`config.mk`:
```
export PLATFORM = ihp-sg13g2
export DESIGN_NAME = fmap_in_windowgen
export DESIGN_NICKNAME = d
export VERILOG_FILES = /design/src/rtl/fmap_in_windowgen.sv
export SDC_FILE = /design/constraint.sdc
export NUM_CORES = 1
export LEC_CHECK = 0
export ABC_AREA = 1
export BUFFER_PORTS_ARGS = -buffer_cell sg13g2_buf_2
export CORE_MARGIN = 20
export CORE_UTILIZATION = 27
export CTS_CLUSTER_SIZE = 7
export DETAILED_ROUTE_END_ITERATION = 10
export SYNTH_ARGS = -nofsm -noshare
export SYNTH_HDL_FRONTEND = slang
export SYNTH_SLANG_ARGS = --single-unit
```
`constraint.sdc`:
```
create_clock -name clk -period 1.2 [get_ports clk]
set_input_delay 0.18 -clock clk [delete_from_list [all_inputs] [get_ports clk]]
set_output_delay 0.18 -clock clk [all_outputs]
set_load 0.1 [all_outputs]
```
`src/rtl/fmap_in_windowgen.sv`:
```
// Streams a zero-padded binary feature map through a line buffer and emits pooled-conv windows.
// Optional macro FMAP_IN_WINDOWGEN_POS_EN adds out_row/out_col (window top-left in padded coords).
module fmap_in_windowgen #(
  parameter int H        = 4,
  parameter int W        = 4,
  parameter int D        = 2,
  parameter int FH       = 3,
  parameter int FW       = 3,
  parameter int POOL_H   = 2,
  parameter int POOL_W   = 2,
  parameter int STRIDE_H = 1,
  parameter int STRIDE_W = 1,
  parameter int PAD      = 1
) (
  input  logic clk,
  input  logic rst,
  input  logic in_valid,
  output logic in_ready,
  input  logic [D-1:0] data_in,
  output logic out_valid,
  input  logic out_ready,
  output logic [((POOL_H-1)*STRIDE_H+FH)*((POOL_W-1)*STRIDE_W+FW)*D-1:0] data_out,
`ifdef FMAP_IN_WINDOWGEN_POS_EN
  output logic [$clog2(H+2*PAD)-1:0] out_row,
  output logic [$clog2(W+2*PAD)-1:0] out_col,
`endif
  output logic frame_done
);
  localparam int WH = (POOL_H-1)*STRIDE_H+FH;
  localparam int WW = (POOL_W-1)*STRIDE_W+FW;
  localparam int PH = H+2*PAD;
  localparam int PW = W+2*PAD;
  localparam int SH = POOL_H*STRIDE_H;
  localparam int SW = POOL_W*STRIDE_W;
  localparam int NB = (WH-1)*PW+WW;
  localparam int RW = $clog2(PH);
  localparam int CW = $clog2(PW);

  typedef enum logic [1:0] {RUN, LAST, DONE} state_t;

  state_t          state_q, state_d;
  logic [RW-1:0]   r_q, r_d;
  logic [CW-1:0]   c_q, c_d;
  logic [NB*D-1:0] buf_q, buf_d;
  logic            out_valid_q, out_valid_d;
  logic [D-1:0]    pix_in;
  logic            pad_pos, win_hit, last_pos, slot_free, step;
  int unsigned     ri, ci;
`ifdef FMAP_IN_WINDOWGEN_POS_EN
  logic [RW-1:0]   row_q, row_d;
  logic [CW-1:0]   col_q, col_d;
`endif

  always_comb begin
    ri        = 32'(r_q);
    ci        = 32'(c_q);
    pad_pos   = (ri < PAD) || (ri >= PAD+H) || (ci < PAD) || (ci >= PAD+W);
    win_hit   = (ri >= WH-1) && (ci >= WW-1) &&
                ((ri-(WH-1)) % SH == 0) && ((ci-(WW-1)) % SW == 0);
    last_pos  = (ri == PH-1) && (ci == PW-1);
    slot_free = !out_valid_q || out_ready;
    step      = (state_q == RUN) && slot_free && (pad_pos || in_valid);
    pix_in    = pad_pos ? '0 : data_in;
  end

  assign in_ready   = rst && (state_q == RUN) && slot_free && !pad_pos;
  assign out_valid  = out_valid_q;
  assign frame_done = (state_q == DONE);

  always_comb begin
    state_d     = state_q;
    r_d         = r_q;
    c_d         = c_q;
    buf_d       = buf_q;
    out_valid_d = out_valid_q;
`ifdef FMAP_IN_WINDOWGEN_POS_EN
    row_d       = row_q;
    col_d       = col_q;
`endif
    if (out_valid_q && out_ready) out_valid_d = 1'b0;
    case (state_q)
      RUN: begin
        if (step) begin
          buf_d       = {buf_q[(NB-1)*D-1:0], pix_in};
          out_valid_d = win_hit;
`ifdef FMAP_IN_WINDOWGEN_POS_EN
          if (win_hit) begin
            row_d = RW'(ri-(WH-1));
            col_d = CW'(ci-(WW-1));
          end
`endif
          if (last_pos) begin
            state_d = win_hit ? LAST : DONE;
            r_d     = '0;
            c_d     = '0;
          end else if (ci == PW-1) begin
            c_d = '0;
            r_d = r_q + 1'b1;
          end else begin
            c_d = c_q + 1'b1;
          end
        end
      end
      LAST: if (out_valid_q && out_ready) state_d = DONE;
      DONE: begin
        state_d = RUN;
        r_d     = '0;
        c_d     = '0;
        buf_d   = '0;
      end
      default: state_d = RUN;
    endcase
  end

  // Window taps: element (i,j) entered the buffer (WH-1-i)*PW + (WW-1-j) steps ago.
  always_comb begin
    data_out = '0;
    for (int unsigned i = 0; i < WH; i++)
      for (int unsigned j = 0; j < WW; j++)
        data_out[((i*WW+j)*D)+:D] = buf_q[(((WH-1-i)*PW)+(WW-1-j))*D+:D];
  end

  always_ff @(posedge clk) begin
    if (!rst) begin
      state_q     <= RUN;
      r_q         <= '0;
      c_q         <= '0;
      buf_q       <= '0;
      out_valid_q <= 1'b0;
`ifdef FMAP_IN_WINDOWGEN_POS_EN
      row_q       <= '0;
      col_q       <= '0;
`endif
    end else begin
      state_q     <= state_d;
      r_q         <= r_d;
      c_q         <= c_d;
      buf_q       <= buf_d;
      out_valid_q <= out_valid_d;
`ifdef FMAP_IN_WINDOWGEN_POS_EN
      row_q       <= row_d;
      col_q       <= col_d;
`endif
    end
  end

`ifdef FMAP_IN_WINDOWGEN_POS_EN
  assign out_row = row_q;
  assign out_col = col_q;
`endif

endmodule

```
# Word-level counts from Yosys, hierarchy flattened
# Cells that the tools add are included.
dict set report word_totals {
  n_memories 0
  out_inout_bits 35
  elab_cells 66
  ram_bits 0
  rom_bits 0
  latch_bits 0
  input_bits 6
  regBits 53
}
dict set report classes {
  reduce_logical 24
  bitwise_logic 0
  n_lt_le_gt_ge 6
  addsub 4
  n_mul 0
  shifts 0
  div_mod_pow 0
  eq_ne 8
  mux 19
}
# operator count
set op_table {}
lappend op_table {{44-bit one-hot mux with 2 select lines} 1}
lappend op_table {{32-bit zero test} 2}
lappend op_table {{44-bit 2-to-1 mux} 1}
lappend op_table {{3-bit 2-to-1 mux} 6}
lappend op_table {{3-bit one-hot mux with 2 select lines} 2}
lappend op_table {{1-bit logical AND} 10}
lappend op_table {{2-bit 2-to-1 mux} 5}
lappend op_table {{3-bit by 1-bit adder with 3-bit output (second input constant)} 2}
lappend op_table {{3-bit == test (second input constant)} 2}
lappend op_table {{3-bit by 2-bit greater-or-equal comparator with 1-bit output (second input constant)} 2}
lappend op_table {{3-bit greater-or-equal comparator (second input constant)} 2}
lappend op_table {{3-bit by 1-bit less-than comparator with 1-bit output (second input constant)} 2}
lappend op_table {{2-bit inequality test (second input constant)} 3}
lappend op_table {{3-bit AND reduction} 2}
lappend op_table {{1-bit logical OR} 5}
lappend op_table {{2-bit one-hot mux with 2 select lines} 1}
lappend op_table {{1-bit 2-to-1 mux} 3}
lappend op_table {{3-bit by 2-bit inequality test with 1-bit output (second input constant)} 1}
lappend op_table {{2-bit by 1-bit == test with 1-bit output (second input constant)} 1}
lappend op_table {{2-bit == test (second input constant)} 1}
lappend op_table {{1-bit zero test} 2}
lappend op_table {{2-bit zero test} 1}
lappend op_table {{2-bit AND reduction} 1}
lappend op_table {{2-bit nonzero test} 1}
lappend op_table {{1-bit subtractor (second input constant)} 2}

# Depth between registers and ports, before layout
# Gate-level depths: netlist of run 1.
dict set report logic_depth {
  ltp_word 8
  depth_mapped 10
  depth_no_buf 9
}

# Worst setup path before layout of run 1
# Ideal clock, no wire load.
dict set report synth_path {
  path_type {register -> output}
  start {reg out_valid_q, in the netlist out_valid}
  end {out in_ready}
  t_arrival_ps 1819
  path_slack_ps -799
  path_buffers 0
  t_required_ps 1020
  stages_incl_launch_ff 3
  cell_sequence {dfrbpq_1 > nor2b_1 > nor4_1}
}
dict set report synth_via {
  elab_chain_cells 4
}
# element line_no
set synth_lines {}
lappend synth_lines {{start, declared} 45} ;# logic out_valid_q, out_valid_d;
lappend synth_lines {{start signal, assigned} 139} ;# out_valid_q <= out_valid_d;
lappend synth_lines {{1-bit zero test} 61} ;# slot_free = !out_valid_q || out_ready;
lappend synth_lines {{1-bit logical OR} 61}
lappend synth_lines {{1-bit logical AND (2 in series)} 66} ;# assign in_ready = rst && (state_q == RUN) && slot_free && !pad_pos;
lappend synth_lines {{end, declared} 18} ;# output logic in_ready,
# No other way between the ends.

# Worst setup path in the final report of run 1
dict set report layout_path {
  start {reg c_q[1]}
  end {reg buf_q[8]}
}
dict set report layout_via {
  elab_chain_cells 7
  word_cells_on_any_way 8
  classes_between {2 x order compare; 1 x eq/ne; 5 x reduce/logical}
}
# element line_no
set layout_lines {}
lappend layout_lines {{start, declared} 43} ;# logic [CW-1:0] c_q, c_d;
lappend layout_lines {{start signal, assigned} 127} ;# c_q <= '0;
lappend layout_lines {{start signal, assigned} 137} ;# c_q <= c_d;
lappend layout_lines {{3-bit by 1-bit less-than comparator with 1-bit output} 57} ;# pad_pos = (ri < PAD) || (ri >= PAD+H) || (ci < PAD) || (ci >= PAD+W);
lappend layout_lines {{1-bit logical OR} 57}
lappend layout_lines {{1-bit logical OR *} 57}
lappend layout_lines {{1-bit logical OR *} 62} ;# step = (state_q == RUN) && slot_free && (pad_pos || in_valid);
lappend layout_lines {{1-bit logical AND *} 62}
lappend layout_lines {{2-bit inequality test (no source line) *} -}
lappend layout_lines {{2-bit AND reduction (no source line) *} -}
lappend layout_lines {{end signal, assigned} 138} ;# buf_q <= buf_d;
lappend layout_lines {{end, declared} 44} ;# logic [NB*D-1:0] buf_q, buf_d;
# Every way passes the cells marked *; elsewhere a longest branch is shown, timed or not.
# A chain may end at the register's enable or synchronous reset.

==> summary.md, run 1 <==
| Metric | Value |
|---|---|
| XOR/XNOR Fraction of Synth Area | 0.863% |
| Metal2 GRT Util | 10.3% |
| CP Cell Sequence | nor2_2 -> xnor2_1 -> buf_1 -> nand3_1 -> nand2_2 -> nand2_2 -> nand2_2 -> buf_8 -> buf_1 -> nand2_2 -> a21oi_2 |
| Switching Fraction | 16.4% |
| Mux share of post-synthesis cell area | 0% |
| Layout Nets | 425 |
| Via density | 5.05 |
| Max-cap violations | 0 |
| Synth cell types | 23 |
| Crit path depth | 11 |
| Total GRT Usage | 3.98% |
| I/O pin count | 41 |
| Initial antenna violation count | 0 |
| Post-synthesis compound-gate area fraction | 12.8% |
| Post-Place Worst Slack | -2.34 ps |
| Comb pwr share | 7.8% |
| CTS sink cnt | 53 |
| DRT Pass-1 Iters | 4 |
| Final Instance Area | 0.00649 mm² |
| Die H | 177 µm |
| Clk slew on worst S/H paths | 50 ps |
| Syn Inst Count | 309 |
| Max stage delay on crit path | 200 ps |
| Worst vdd ir | 6.70 mV |
| Metal3 Use GR | 6.13% |
| Status | finished, violations left |
| # DRC | 0 |
| # Taps | 0 |
| Initial core utilization | 28.0% |
| First-pass GRT wire length | 13900 µm |
| Area of the multi-input gates | 0.00208 mm² |
| CP required | 1320 ps |
| Chip width | 177 µm |
| Design internal power | 2.80 mW |
| Leakage power | 752 nW |
| Clk network pwr share | 20.2% |
| Vias in the first global route | 2176 |
| Net Sw Power | 0.550 mW |
| Hold_buf cts | 0 |
| Power Density | 517 mW/mm² |
| Fraction of layout cells with a size suffix above 1 | 44.0% |
| RSZ-0062 raised after global routing | true |
| WS Path Type | flop to flop |
| FP Rows | 35 |
| Metal4 Use GR | 0% |
| Clock Latency Late Sink | 230 ps |
| Critical Path Start Type | flop |
| Antenna Nets Post-Route | 0 |
| Num CTS Buffers | 9 |
| Hold Crit Class | input port to flop |
| Crit-path max FO | 7 |
| Cells on worst reg2reg path | 11 |
| Slowest CP cell | dfrbpq_2 |
| GRT Residual Overflow | 0 |
| Htree depth | 3 |
| Vias post-DR | 2119 |
| Max-fanout violation count | 0 |
| Post-synthesis instance area | 0.00504 mm² |
| Sequential area share after synthesis | 51.5% |
| Critical Path AT | 1380 ps |
| Buf+Inv Stages, Crit Path | 3 |
| Die area | 0.0312 mm² |
| Seq cells post-synth | 53 |
| Min Tclk post-route | 1260 ps |
| Worst Setup End Kind | flop |
| Syn-to-layout area delta | 28.6% |
| Ant diodes | 0 |
| Cell repeated most along the worst path | nand2_2 |
| Setup Viol. Count Final | 45 |
| Core area | 0.0180 mm² |
| Simple-Gate Fraction of Synth Area | 23.7% |
| Port Buffers | 40 |
| Drt total wl | 9290 µm |
| Final worst-path cycle share | 105% |
| Actual slew at the worst max-slew pin | 260 ps |
| Clock skew after layout | 5.95 ps |
| Root Buffer | buf_4 |
| Setup WS post-layout | -64.7 ps |
| Sequential power share | 72.0% |
| Final setup TNS | -1770 ps |
| R2R Path Start | c_q[1]$_SDFFE_PN0P_ |
| Register area | 0.00261 mm² |
| Routed len/inst | 22.1 µm |
| Violated checks | setup timing |
| Placed cell area | 0.00572 mm² |
| CTS tree | done |
| Routability congestion estimate | 0.490 |
| Post-synthesis area per instance | 16.3 µm² |
| Final HPWL DP | 6720 µm |
| DR iter-0 viols | 89 |
| Largest family of logic cells by synthesized area | simple AND/OR/NAND/NOR gates |
| Warnings from Yosys | 1 |
| Slew Limit Fails | 0 |
| CTS Buffer Depth | 2 |
| FMAX | 791 MHz |
| CP Capture Point | buf_q[8]$_SDFFE_PN0P_ |
| Gr busiest metal | Metal2 |
| Largest net degree at the start of global routing | 9 |
| Worst reg2reg path endpoint | buf_q[8]$_SDFFE_PN0P_ |
| Delay-heaviest family, CP | simple AND/OR/NAND/NOR gates |
| Crit path from | c_q[1]$_SDFFE_PN0P_ |
| Final hold vios | 0 |
| Slew margin rel. | 89.6% |
| Fillers | 1186 |
| Reg2reg setup slack | -60 ps |
-- cells by family (layout without fill, tap and decap cells) --
logic type,count (synthesis),in the layout
AND/OR/NAND/NOR,139,139
flip-flops,53,53
XOR/XNOR,3,3
AO/OA/AOI/OAI,53,53
other,1,53
buffers and inverters,60,119
-- per-stage QoR --
step / utilization, % / hold WS (ps) / total power [mW] / instances
floorplan: - / 266 / 2.58 / 361
global placement: 31.7 / 286 / 2.63 / 388
detailed placement: 31.7 / 289 / 2.63 / 388
CTS: 33.1 / 109 / 3.33 / 408
global route: 36.0 / 109 / 3.47 / 420
finish: 36.0 / 134 / 3.35 / 420
-- how the worst min path moves through the flow --
stage / startpoint / to / slack (ps) / depth (start not counted)
2_1_floorplan: rst / r_q[0]$_SDFFE_PN0P_ / 270 / 2
3_3_place_gp: buf_q[8]$_SDFFE_PN0P_ / buf_q[8]$_SDFFE_PN0P_ / 290 / 2
3_5_place_dp: buf_q[35]$_SDFFE_PN0P_ / buf_q[35]$_SDFFE_PN0P_ / 290 / 2
4_1_cts: data_in[1] / buf_q[1]$_SDFFE_PN0P_ / 110 / 3
5_1_grt: rst / r_q[1]$_SDFFE_PN0P_ / 110 / 3
6_report: rst / r_q[1]$_SDFFE_PN0P_ / 130 / 3
-- Yosys cell counts --
cell type	count	area, µm²
nor4_1	1	10.9
buf_8	1	23.6
nor3_1	4	36.3
inv_1	13	70.8
tiehi	1	7.26
nand4_1	4	43.5
nand2b_1	1	9.07
nor2b_1	4	36.3
nor2_1	9	65.3
buf_16	3	136
nand3b_1	3	38.1
nor2_2	2	21.8
buf_2	6	54.4
a21oi_2	30	435
o21ai_1	1	9.07
dfrbpq_1	53	2600
nand2_1	72	523
xnor2_1	3	43.5
a22oi_1	1	10.8
buf_1	37	269
nand3_1	6	54.4
a21oi_1	21	191
nand2_2	33	359
-- layout by cell type, fill, tap and decap left out --
cell,n
o21ai_1,1
a21oi_2,47
buf_16,5
buf_1,30
dfrbpq_2,5
buf_8,14
nand2b_1,1
tiehi,53
nor2_1,6
nand2_2,53
nand3b_1,3
a21oi_1,4
nor2b_1,4
nor3_1,3
a22oi_1,1
inv_1,16
nand4_1,4
nor2_2,5
buf_4,12
nand2_1,52
nor3_2,1
xnor2_1,3
nor4_2,1
dfrbpq_1,48
nand3_1,6
buf_2,42
-- per-layer routing --
metal	vias up	wire length [µm]	share of wire, %
Metal5	-	0	0
Metal2	908	5350	58
Metal4	0	159	1.7
Metal3	35	3780	41
Metal1	1176	-	-
-- state kept, by name, indices dropped and copies added, names as in the netlist --
register,count
r_q,3
buf_q,44
c_q,3
state_q,2
out_valid,1
-- final cells by class --
| class | count | share of cell area (%) |
|---|---|---|
| clock buffers | 9 | 2.01 |
| flip-flops and latches | 53 | 40.2 |
| tie cells | 53 | 5.93 |
| clock inverters | 3 | 0.252 |
| repair buffers | 94 | 18.5 |
| multi-input cells | 195 | 32.1 |
| inverters | 13 | 1.09 |
-- power groups by stage --
| stage | sequential, mW | clock [mW] | combinational (mW) |
|---|---|---|---|
| 2_1_floorplan | 2.45 | 0 | 0.135 |
| 5_1_grt | 2.41 | 0.781 | 0.286 |
| 4_1_cts | 2.41 | 0.715 | 0.201 |
| 3_3_place_gp | 2.45 | 0 | 0.180 |
| 3_5_place_dp | 2.45 | 0 | 0.181 |
| 6_report | 2.41 | 0.678 | 0.262 |
-- what timing repair did --
item,in CTS,in global routing
pin swaps,2,15
endpoints found under the setup margin,16,52
setup buffers,8,12
resized for setup,9,64
cloned,0,0
-- tightest hold or removal path, cell delays in order --
cell	delay (ps)
buf_2	80
nand2_1	50
nor2b_1	30
No activity file was read; power rests on OpenSTA's default activity.
==> run 2: changes to the inputs <==
--- a/config.mk
+++ b/config.mk
@@ -11,6 +11,7 @@
 export CORE_UTILIZATION = 27
 export CTS_CLUSTER_SIZE = 7
 export DETAILED_ROUTE_END_ITERATION = 10
+export GPL_TIMING_DRIVEN = 0
 export SYNTH_ARGS = -nofsm -noshare
 export SYNTH_HDL_FRONTEND = slang
 export SYNTH_SLANG_ARGS = --single-unit
==> summary.md, run 2 (synthesized netlist as in run 1, its figures left out) <==
| Metric | Value |
|---|---|
| Clock skew after layout | 3.82 ps (-2.12 ps) |
| Port Buffers | 40 (unchanged) |
| Antenna Nets Post-Route | 0 (unchanged) |
| Final setup TNS | -3420 ps (-1650 ps) |
| Syn-to-layout area delta | 35.2% |
| Top flop regs | buf_q x44, c_q x3, r_q x3 |
| Final HPWL DP | 6850 µm (+1.9%) |
| Biggest register | buf_q |
| GRT Residual Overflow | 0 (unchanged) |
| Largest net degree at the start of global routing | 9 (unchanged) |
| Initial core utilization | 28.0% (unchanged) |
| DR iter-0 viols | 106 (+19%) |
| CTS sink cnt | 53 (unchanged) |
| Clk slew on worst S/H paths | 50 ps (about the same) |
| Max-cap violations | 0 (unchanged) |
| Drt total wl | 9570 µm (+3.0%) |
| First-pass GRT wire length | 14600 µm (+4.9%) |
| # Taps | 0 (unchanged) |
| Chip width | 177 µm (unchanged) |
| Ant diodes | 0 (unchanged) |
| Final hold vios | 0 (unchanged) |
| Commonest non-fill, non-tap cell in the layout | buf_1 |
| Hold Crit Class | input port to flop |
| Max-fanout violation count | 0 (unchanged) |
| Worst hold start | rst |
| Setup Viol. Count Final | 46 (+2.2%) |
| DRT Pass-1 Iters | 4 (unchanged) |
| Initial antenna violation count | 0 (unchanged) |
| I/O pin count | 41 (unchanged) |
| Vias post-DR | 2265 (+6.9%) |
| Register area | 0.00261 mm² (unchanged) |
| Vias in the first global route | 2326 (+6.9%) |
| Critical Path AT | 1410 ps (+30 ps) |
| Slew Limit Fails | 0 (unchanged) |
| Routed Metal4 length | 59 µm (-63%) |
| Crit path from | c_q[0]$_SDFFE_PN0P_ |
| R2R Path Start | c_q[0]$_SDFFE_PN0P_ |
| Layout Nets | 472 (+11%) |
| Final hold slack | 135 ps (+1.24 ps) |
| Hold_buf cts | 0 (unchanged) |
| Routed len/inst | 20.5 µm (-7.4%) |
| Status | finished, violations left |
| Layout Cells excl Fill | 467 (+11%) |
| Total GRT Usage | 4.10% (+0.12 points) |
| Htree depth | 3 (unchanged) |
| WL Metal3 | 4020 µm (+6.5%) |
| FP Rows | 35 (unchanged) |
| Hold path depth | 3 (unchanged) |
| # DRC | 0 (unchanged) |
| Placed cells | 416 (+7.2%) |
| Worst vdd ir | 7.56 mV (+13%) |
| Fraction of layout cells with a size suffix above 1 | 38.8% (-5.3 points) |
| CP Capture Point | buf_q[43]$_SDFFE_PN0P_ |
| Leakage power | 733 nW (-2.6%) |
| Violated checks | setup timing |
| FMAX | 769 MHz (-2.7%) |
| WS Path Type | flop to flop |
| CP required | 1310 ps (about the same) |
| Die area | 0.0312 mm² (unchanged) |
| Num CTS Buffers | 9 (unchanged) |
| Final worst-path cycle share | 108% (+2.9 points) |
| Cells on worst reg2reg path | 12 (+1) |
| Root Buffer | buf_4 |
| Min Tclk post-route | 1300 ps (+35.3 ps) |
| Routability congestion estimate | 0.487 (-0.53%) |
| Power Density | 495 mW/mm² (-4.2%) |
| Max reg flops | 44 (unchanged) |
| CTS tree | done |
| Crit-path max FO | 7 (unchanged) |
| RSZ-0062 raised after global routing | true |
| Commonest cells after routing, fill and taps aside | buf_1, nand2_1, tiehi, nand2_2, buf_2 |
| Post-Place Worst Slack | -668 ps (-666 ps) |
| Worst Setup End Kind | flop |
| Die H | 177 µm (unchanged) |
| Worst reg2reg path endpoint | buf_q[43]$_SDFFE_PN0P_ |
| Clock Latency Late Sink | 230 ps (about the same) |
| CTS Buffer Depth | 2 (unchanged) |
| Core area | 0.0180 mm² (unchanged) |
| Via density | 4.85 (-3.9%) |
| Slew margin rel. | 89.8% (+0.14 points) |
| Reg2reg setup slack | -100 ps (-40 ps) |
| Setup WS post-layout | -100 ps (-35.3 ps) |
| Critical Path Start Type | flop |
| Fillers | 1184 (-0.17%) |
| Area of the multi-input gates | 0.00205 mm² (-1.7%) |
| WL Metal2 | 5480 µm (+2.5%) |
| Actual slew at the worst max-slew pin | 256 ps (-3.52 ps) |
-- run 2: worst min path at each step --
| stage | slack [ps] | endpoint |
|---|---|---|
| final | 140 | r_q[1]$_SDFFE_PN0P_ |
| after global routing | 110 | r_q[0]$_SDFFE_PN0P_ |
| after CTS | 120 | r_q[0]$_SDFFE_PN0P_ |
| after detailed placement | 290 | buf_q[34]$_SDFFE_PN0P_ |
| after global placement | 290 | buf_q[32]$_SDFFE_PN0P_ |
| after floorplan | 270 | r_q[0]$_SDFFE_PN0P_ |
-- run 2: worst max-delay path, stage by stage, from the launching register on --
cell and delay [ps]:
dfrbpq_2 200, nor2_2 80, xnor2_1 150, nand3_1 150
nand2_2 70, nand2_2 60, nand2_2 50, buf_8 80
buf_16 70, buf_16 70, buf_1 80, nand2_2 50
a21oi_2 50
-- run 2: power breakdown --
| group | internal (mW) | switching, mW |
|---|---|---|
| sequential | 2.40 | 0.00935 |
| clock | 0.285 | 0.385 |
| combinational | 0.134 | 0.158 |
-- run 2: repair_timing --
action	CTS	global route
setup buffers	26	23
resized for setup	44	39
setup endpoints to repair	46	52
pin swaps	4	17
-- run 2: routing by layer --
layer | GRT usage, % | vias up | part of all wire (%)
Metal1 | - | 1267 | -
Metal2 | 10.7 | 984 | 57
Metal3 | 6.23 | 14 | 42
Metal4 | 0 | 0 | 0.62
Metal5 | 0 | - | 0
-- run 2: area by class of cell --
type	count	share of cell area (%)
buffer	47	7.50
clock buffer	9	1.92
clock inverter	3	0.239
inverter	13	1.04
multi-input combinational	195	30.0
sequential	53	38.2
tie	53	5.64
timing repair buffer	94	15.5
-- run 2: through the flow --
stage	total power, mW	instance area, µm²	util (%)
after floorplan	2.58	5440	-
after global placement	2.62	5800	32.2
after detailed placement	2.63	5910	32.8
after CTS	3.35	6510	36.1
after global routing	3.49	6820	37.8
final	3.38	6820	37.8
==> run 3: changes to the inputs <==
--- a/config.mk
+++ b/config.mk
@@ -5,7 +5,6 @@
 export SDC_FILE = /design/constraint.sdc
 export NUM_CORES = 1
 export LEC_CHECK = 0
-export ABC_AREA = 1
 export BUFFER_PORTS_ARGS = -buffer_cell sg13g2_buf_2
 export CORE_MARGIN = 20
 export CORE_UTILIZATION = 27
==> summary.md, run 3 <==
| Metric | Value |
|---|---|
| Status | finished, violations left |
| Violated checks | setup timing |
| CTS sink cnt | 53 (unchanged) |
| WS Path Type | flop to flop |
| WL Metal3 | 4330 µm (+7.7%) |
| Min Tclk post-route | 1280 ps (-17.6 ps) |
| Port Buffers | 39 (-2.5%) |
| Max-cap violations | 0 (unchanged) |
| Final HPWL DP | 7550 µm (+10%) |
| Num CTS Buffers | 9 (unchanged) |
| Slew margin rel. | 91.2% (+1.4 points) |
| Vias in the first global route | 2548 (+9.5%) |
| FP Rows | 34 (-2.9%) |
| DR iter-0 viols | 173 (+63%) |
| Placed cells | 404 (-2.9%) |
| Seq cells post-synth | 53 (unchanged) |
| Count leader, synth | dfrbpq_1 |
| Final core area utilization | 37.8% (about the same) |
| Warnings from Yosys | 1 (unchanged) |
| WL Metal2 | 5580 µm (+1.8%) |
| Worst hold start | data_in[0] |
| Slew Limit Fails | 0 (unchanged) |
| Crit path from | c_q[2]$_SDFFE_PN0P_ |
| GRT Residual Overflow | 0 (unchanged) |
| Die H | 173 µm (-1.9%) |
| CTS tree | done |
| Routed Metal4 length | 304 µm (+420%) |
| Ant diodes | 0 (unchanged) |
| Max-fanout violation count | 0 (unchanged) |
| Setup Viol. Count Final | 43 (-6.5%) |
| Worst vdd ir | 2.81 mV (-63%) |
| Area leader, netlist | dfrbpq_1 |
| Largest net degree at the start of global routing | 9 (unchanged) |
| Area fraction of the dominant cell type after synthesis | 54.2% (+2.7 points) |
| Leakage power | 696 nW (-5.0%) |
| Post-synthesis instance area | 0.00479 mm² (-5.0%) |
| Syn Inst Count | 291 (-5.8%) |
| CP required | 1290 ps (-20 ps) |
| Max reg flops | 44 (unchanged) |
| I/O pin count | 41 (unchanged) |
| Layout Cells excl Fill | 443 (-5.1%) |
| FMAX | 780 MHz (+1.4%) |
| Critical Path AT | 1370 ps (-40 ps) |
| Top flop regs | buf_q x44, c_q x3, r_q x3 |
| Initial core utilization | 28.1% (+0.085 points) |
| Setup WS post-layout | -82.4 ps (+17.6 ps) |
| Syn-to-layout area delta | 34.8% |
| Htree depth | 3 (unchanged) |
| Commonest cells after routing, fill and taps aside | buf_1, tiehi, dfrbpq_1, buf_2, a22oi_1 |
| # DRC | 0 (unchanged) |
| Total GRT Usage | 4.51% (+0.41 points) |
| Final hold vios | 0 (unchanged) |
| Vias post-DR | 2406 (+6.2%) |
| RSZ-0062 raised after global routing | true |
| DRT Pass-1 Iters | 4 (unchanged) |
| Initial antenna violation count | 0 (unchanged) |
| Clock Latency Late Sink | 240 ps (about the same) |
| Worst Setup End Kind | flop |
| Biggest register | buf_q |
| Layout Nets | 448 (-5.1%) |
| Synth Flop Type | dfrbpq_1 |
| Die area | 0.0300 mm² (-3.9%) |
| Hold Crit Class | input port to flop |
| Sequential area share after synthesis | 54.2% (+2.7 points) |
| Area contributors post-synth | dfrbpq_1, a22oi_1, buf_1, nor2_1, o21ai_1 |
| Leading cell types by count after synthesis | dfrbpq_1, buf_1, a22oi_1 |
| Via density | 5.43 (+12%) |
| Actual slew at the worst max-slew pin | 222 ps (-34.6 ps) |
| CTS Buffer Depth | 2 (unchanged) |
| Root Buffer | buf_4 |
| Post-synthesis area per instance | 16.5 µm² (+0.91%) |
| Clk slew on worst S/H paths | 50 ps (about the same) |
| Reg2reg setup slack | -80 ps (+20 ps) |
| Routed len/inst | 23.1 µm (+13%) |
| Fraction of layout cells with a size suffix above 1 | 20.8% (-18 points) |
| Synth cell types | 24 (+4.3%) |
| Clock skew after layout | 13.3 ps (+9.50 ps) |
| Chip width | 173 µm (-1.9%) |
| Power Density | 491 mW/mm² (-0.87%) |
| Core area | 0.0171 mm² (-5.3%) |
| Routability congestion estimate | 0.505 (+3.7%) |
| Critical Path Start Type | flop |
| # Taps | 0 (unchanged) |
| Crit-path max FO | 8 (+1) |
| Drt total wl | 10200 µm (+6.8%) |
| Final worst-path cycle share | 107% (-1.5 points) |
| Hold_buf cts | 0 (unchanged) |
| Antenna Nets Post-Route | 0 (unchanged) |
| Commonest non-fill, non-tap cell in the layout | buf_1 |
| R2R Path Start | c_q[2]$_SDFFE_PN0P_ |
| First-pass GRT wire length | 15900 µm (+9.2%) |
-- run 3: changes by cell type after synthesis, moves of 10 or more --
cell,previous run,this run
a21oi_1,21,5
a22oi_1,1,44
o21ai_1,1,28
nand3_1,6,16
nor2_1,9,36
a21oi_2,30,0
and3_1,0,14
nand2_1,72,7
buf_1,37,48
nand2_2,33,0
-- run 3: kinds of logic after synthesis --
group,after synthesis,synth area share (%)
compound gates,81,17.3
buf+inv,64,10.5
flops,53,54.2
other cells,1,0.151
simple gates,92,17.9
-- run 3: final timing paths --
kind | end | cells after the start
min reg2reg | buf_q[24]$_SDFFE_PN0P_ | 2
max | buf_q[4]$_SDFFE_PN0P_ | 9
min | buf_q[0]$_SDFFE_PN0P_ | 3
max reg2reg | buf_q[4]$_SDFFE_PN0P_ | 9
-- run 3: layer usage --
metal / vias up / global-route usage [%] / part of all wire [%]
Metal1: 1302 / - / -
Metal2: 1049 / 11.5 / 55
Metal3: 55 / 7.03 / 42
Metal4: 0 / 0 / 3.0
Metal5: - / 0 / 0
-- run 3: timing repair --
action | in CTS | in global routing
resized for setup | 51 | 15
pin swaps | 30 | 18
setup buffers | 22 | 9
setup endpoints to repair | 51 | 51
-- run 3: report_power, final --
part	total, mW	switching (mW)	internal (mW)
Clock	0.669	0.384	0.285
Sequential	2.40	0.00591	2.39
Combinational	0.105	0.0701	0.0350
-- run 3: worst max-delay path: stages (launching register included) --
cell and delay, ps:
dfrbpq_2 240, or3_1 120, nand4_1 130, buf_4 120, o21ai_1 80, buf_2 120
buf_8 90, buf_16 70, a22oi_1 70, o21ai_1 120
-- run 3: area by class of cell --
cell class / instances / area (µm²)
clock inverter: 3 / 16.3
inverter: 10 / 61.7
buffer: 53 / 490
multi-input combinational: 173 / 1720
clock buffer: 9 / 131
fill: 1107 / 10600
tie: 53 / 385
sequential: 53 / 2610
timing repair buffer: 89 / 1050
-- run 3: through the flow --
step                total power, mW  area [µm²]  setup slack, ps  hold slack, ps  TNS [ps]
global route                   3.26        6460             -174             120     -5600
detailed placement             2.51        5700             -577             290    -19910
CTS                            3.18        6360            -59.9             114     -1320
global placement               2.50        5540             -262             289     -7690
floorplan                      2.49        5180             -114             273      -796
finish                         3.17        6460            -82.4             123     -1770
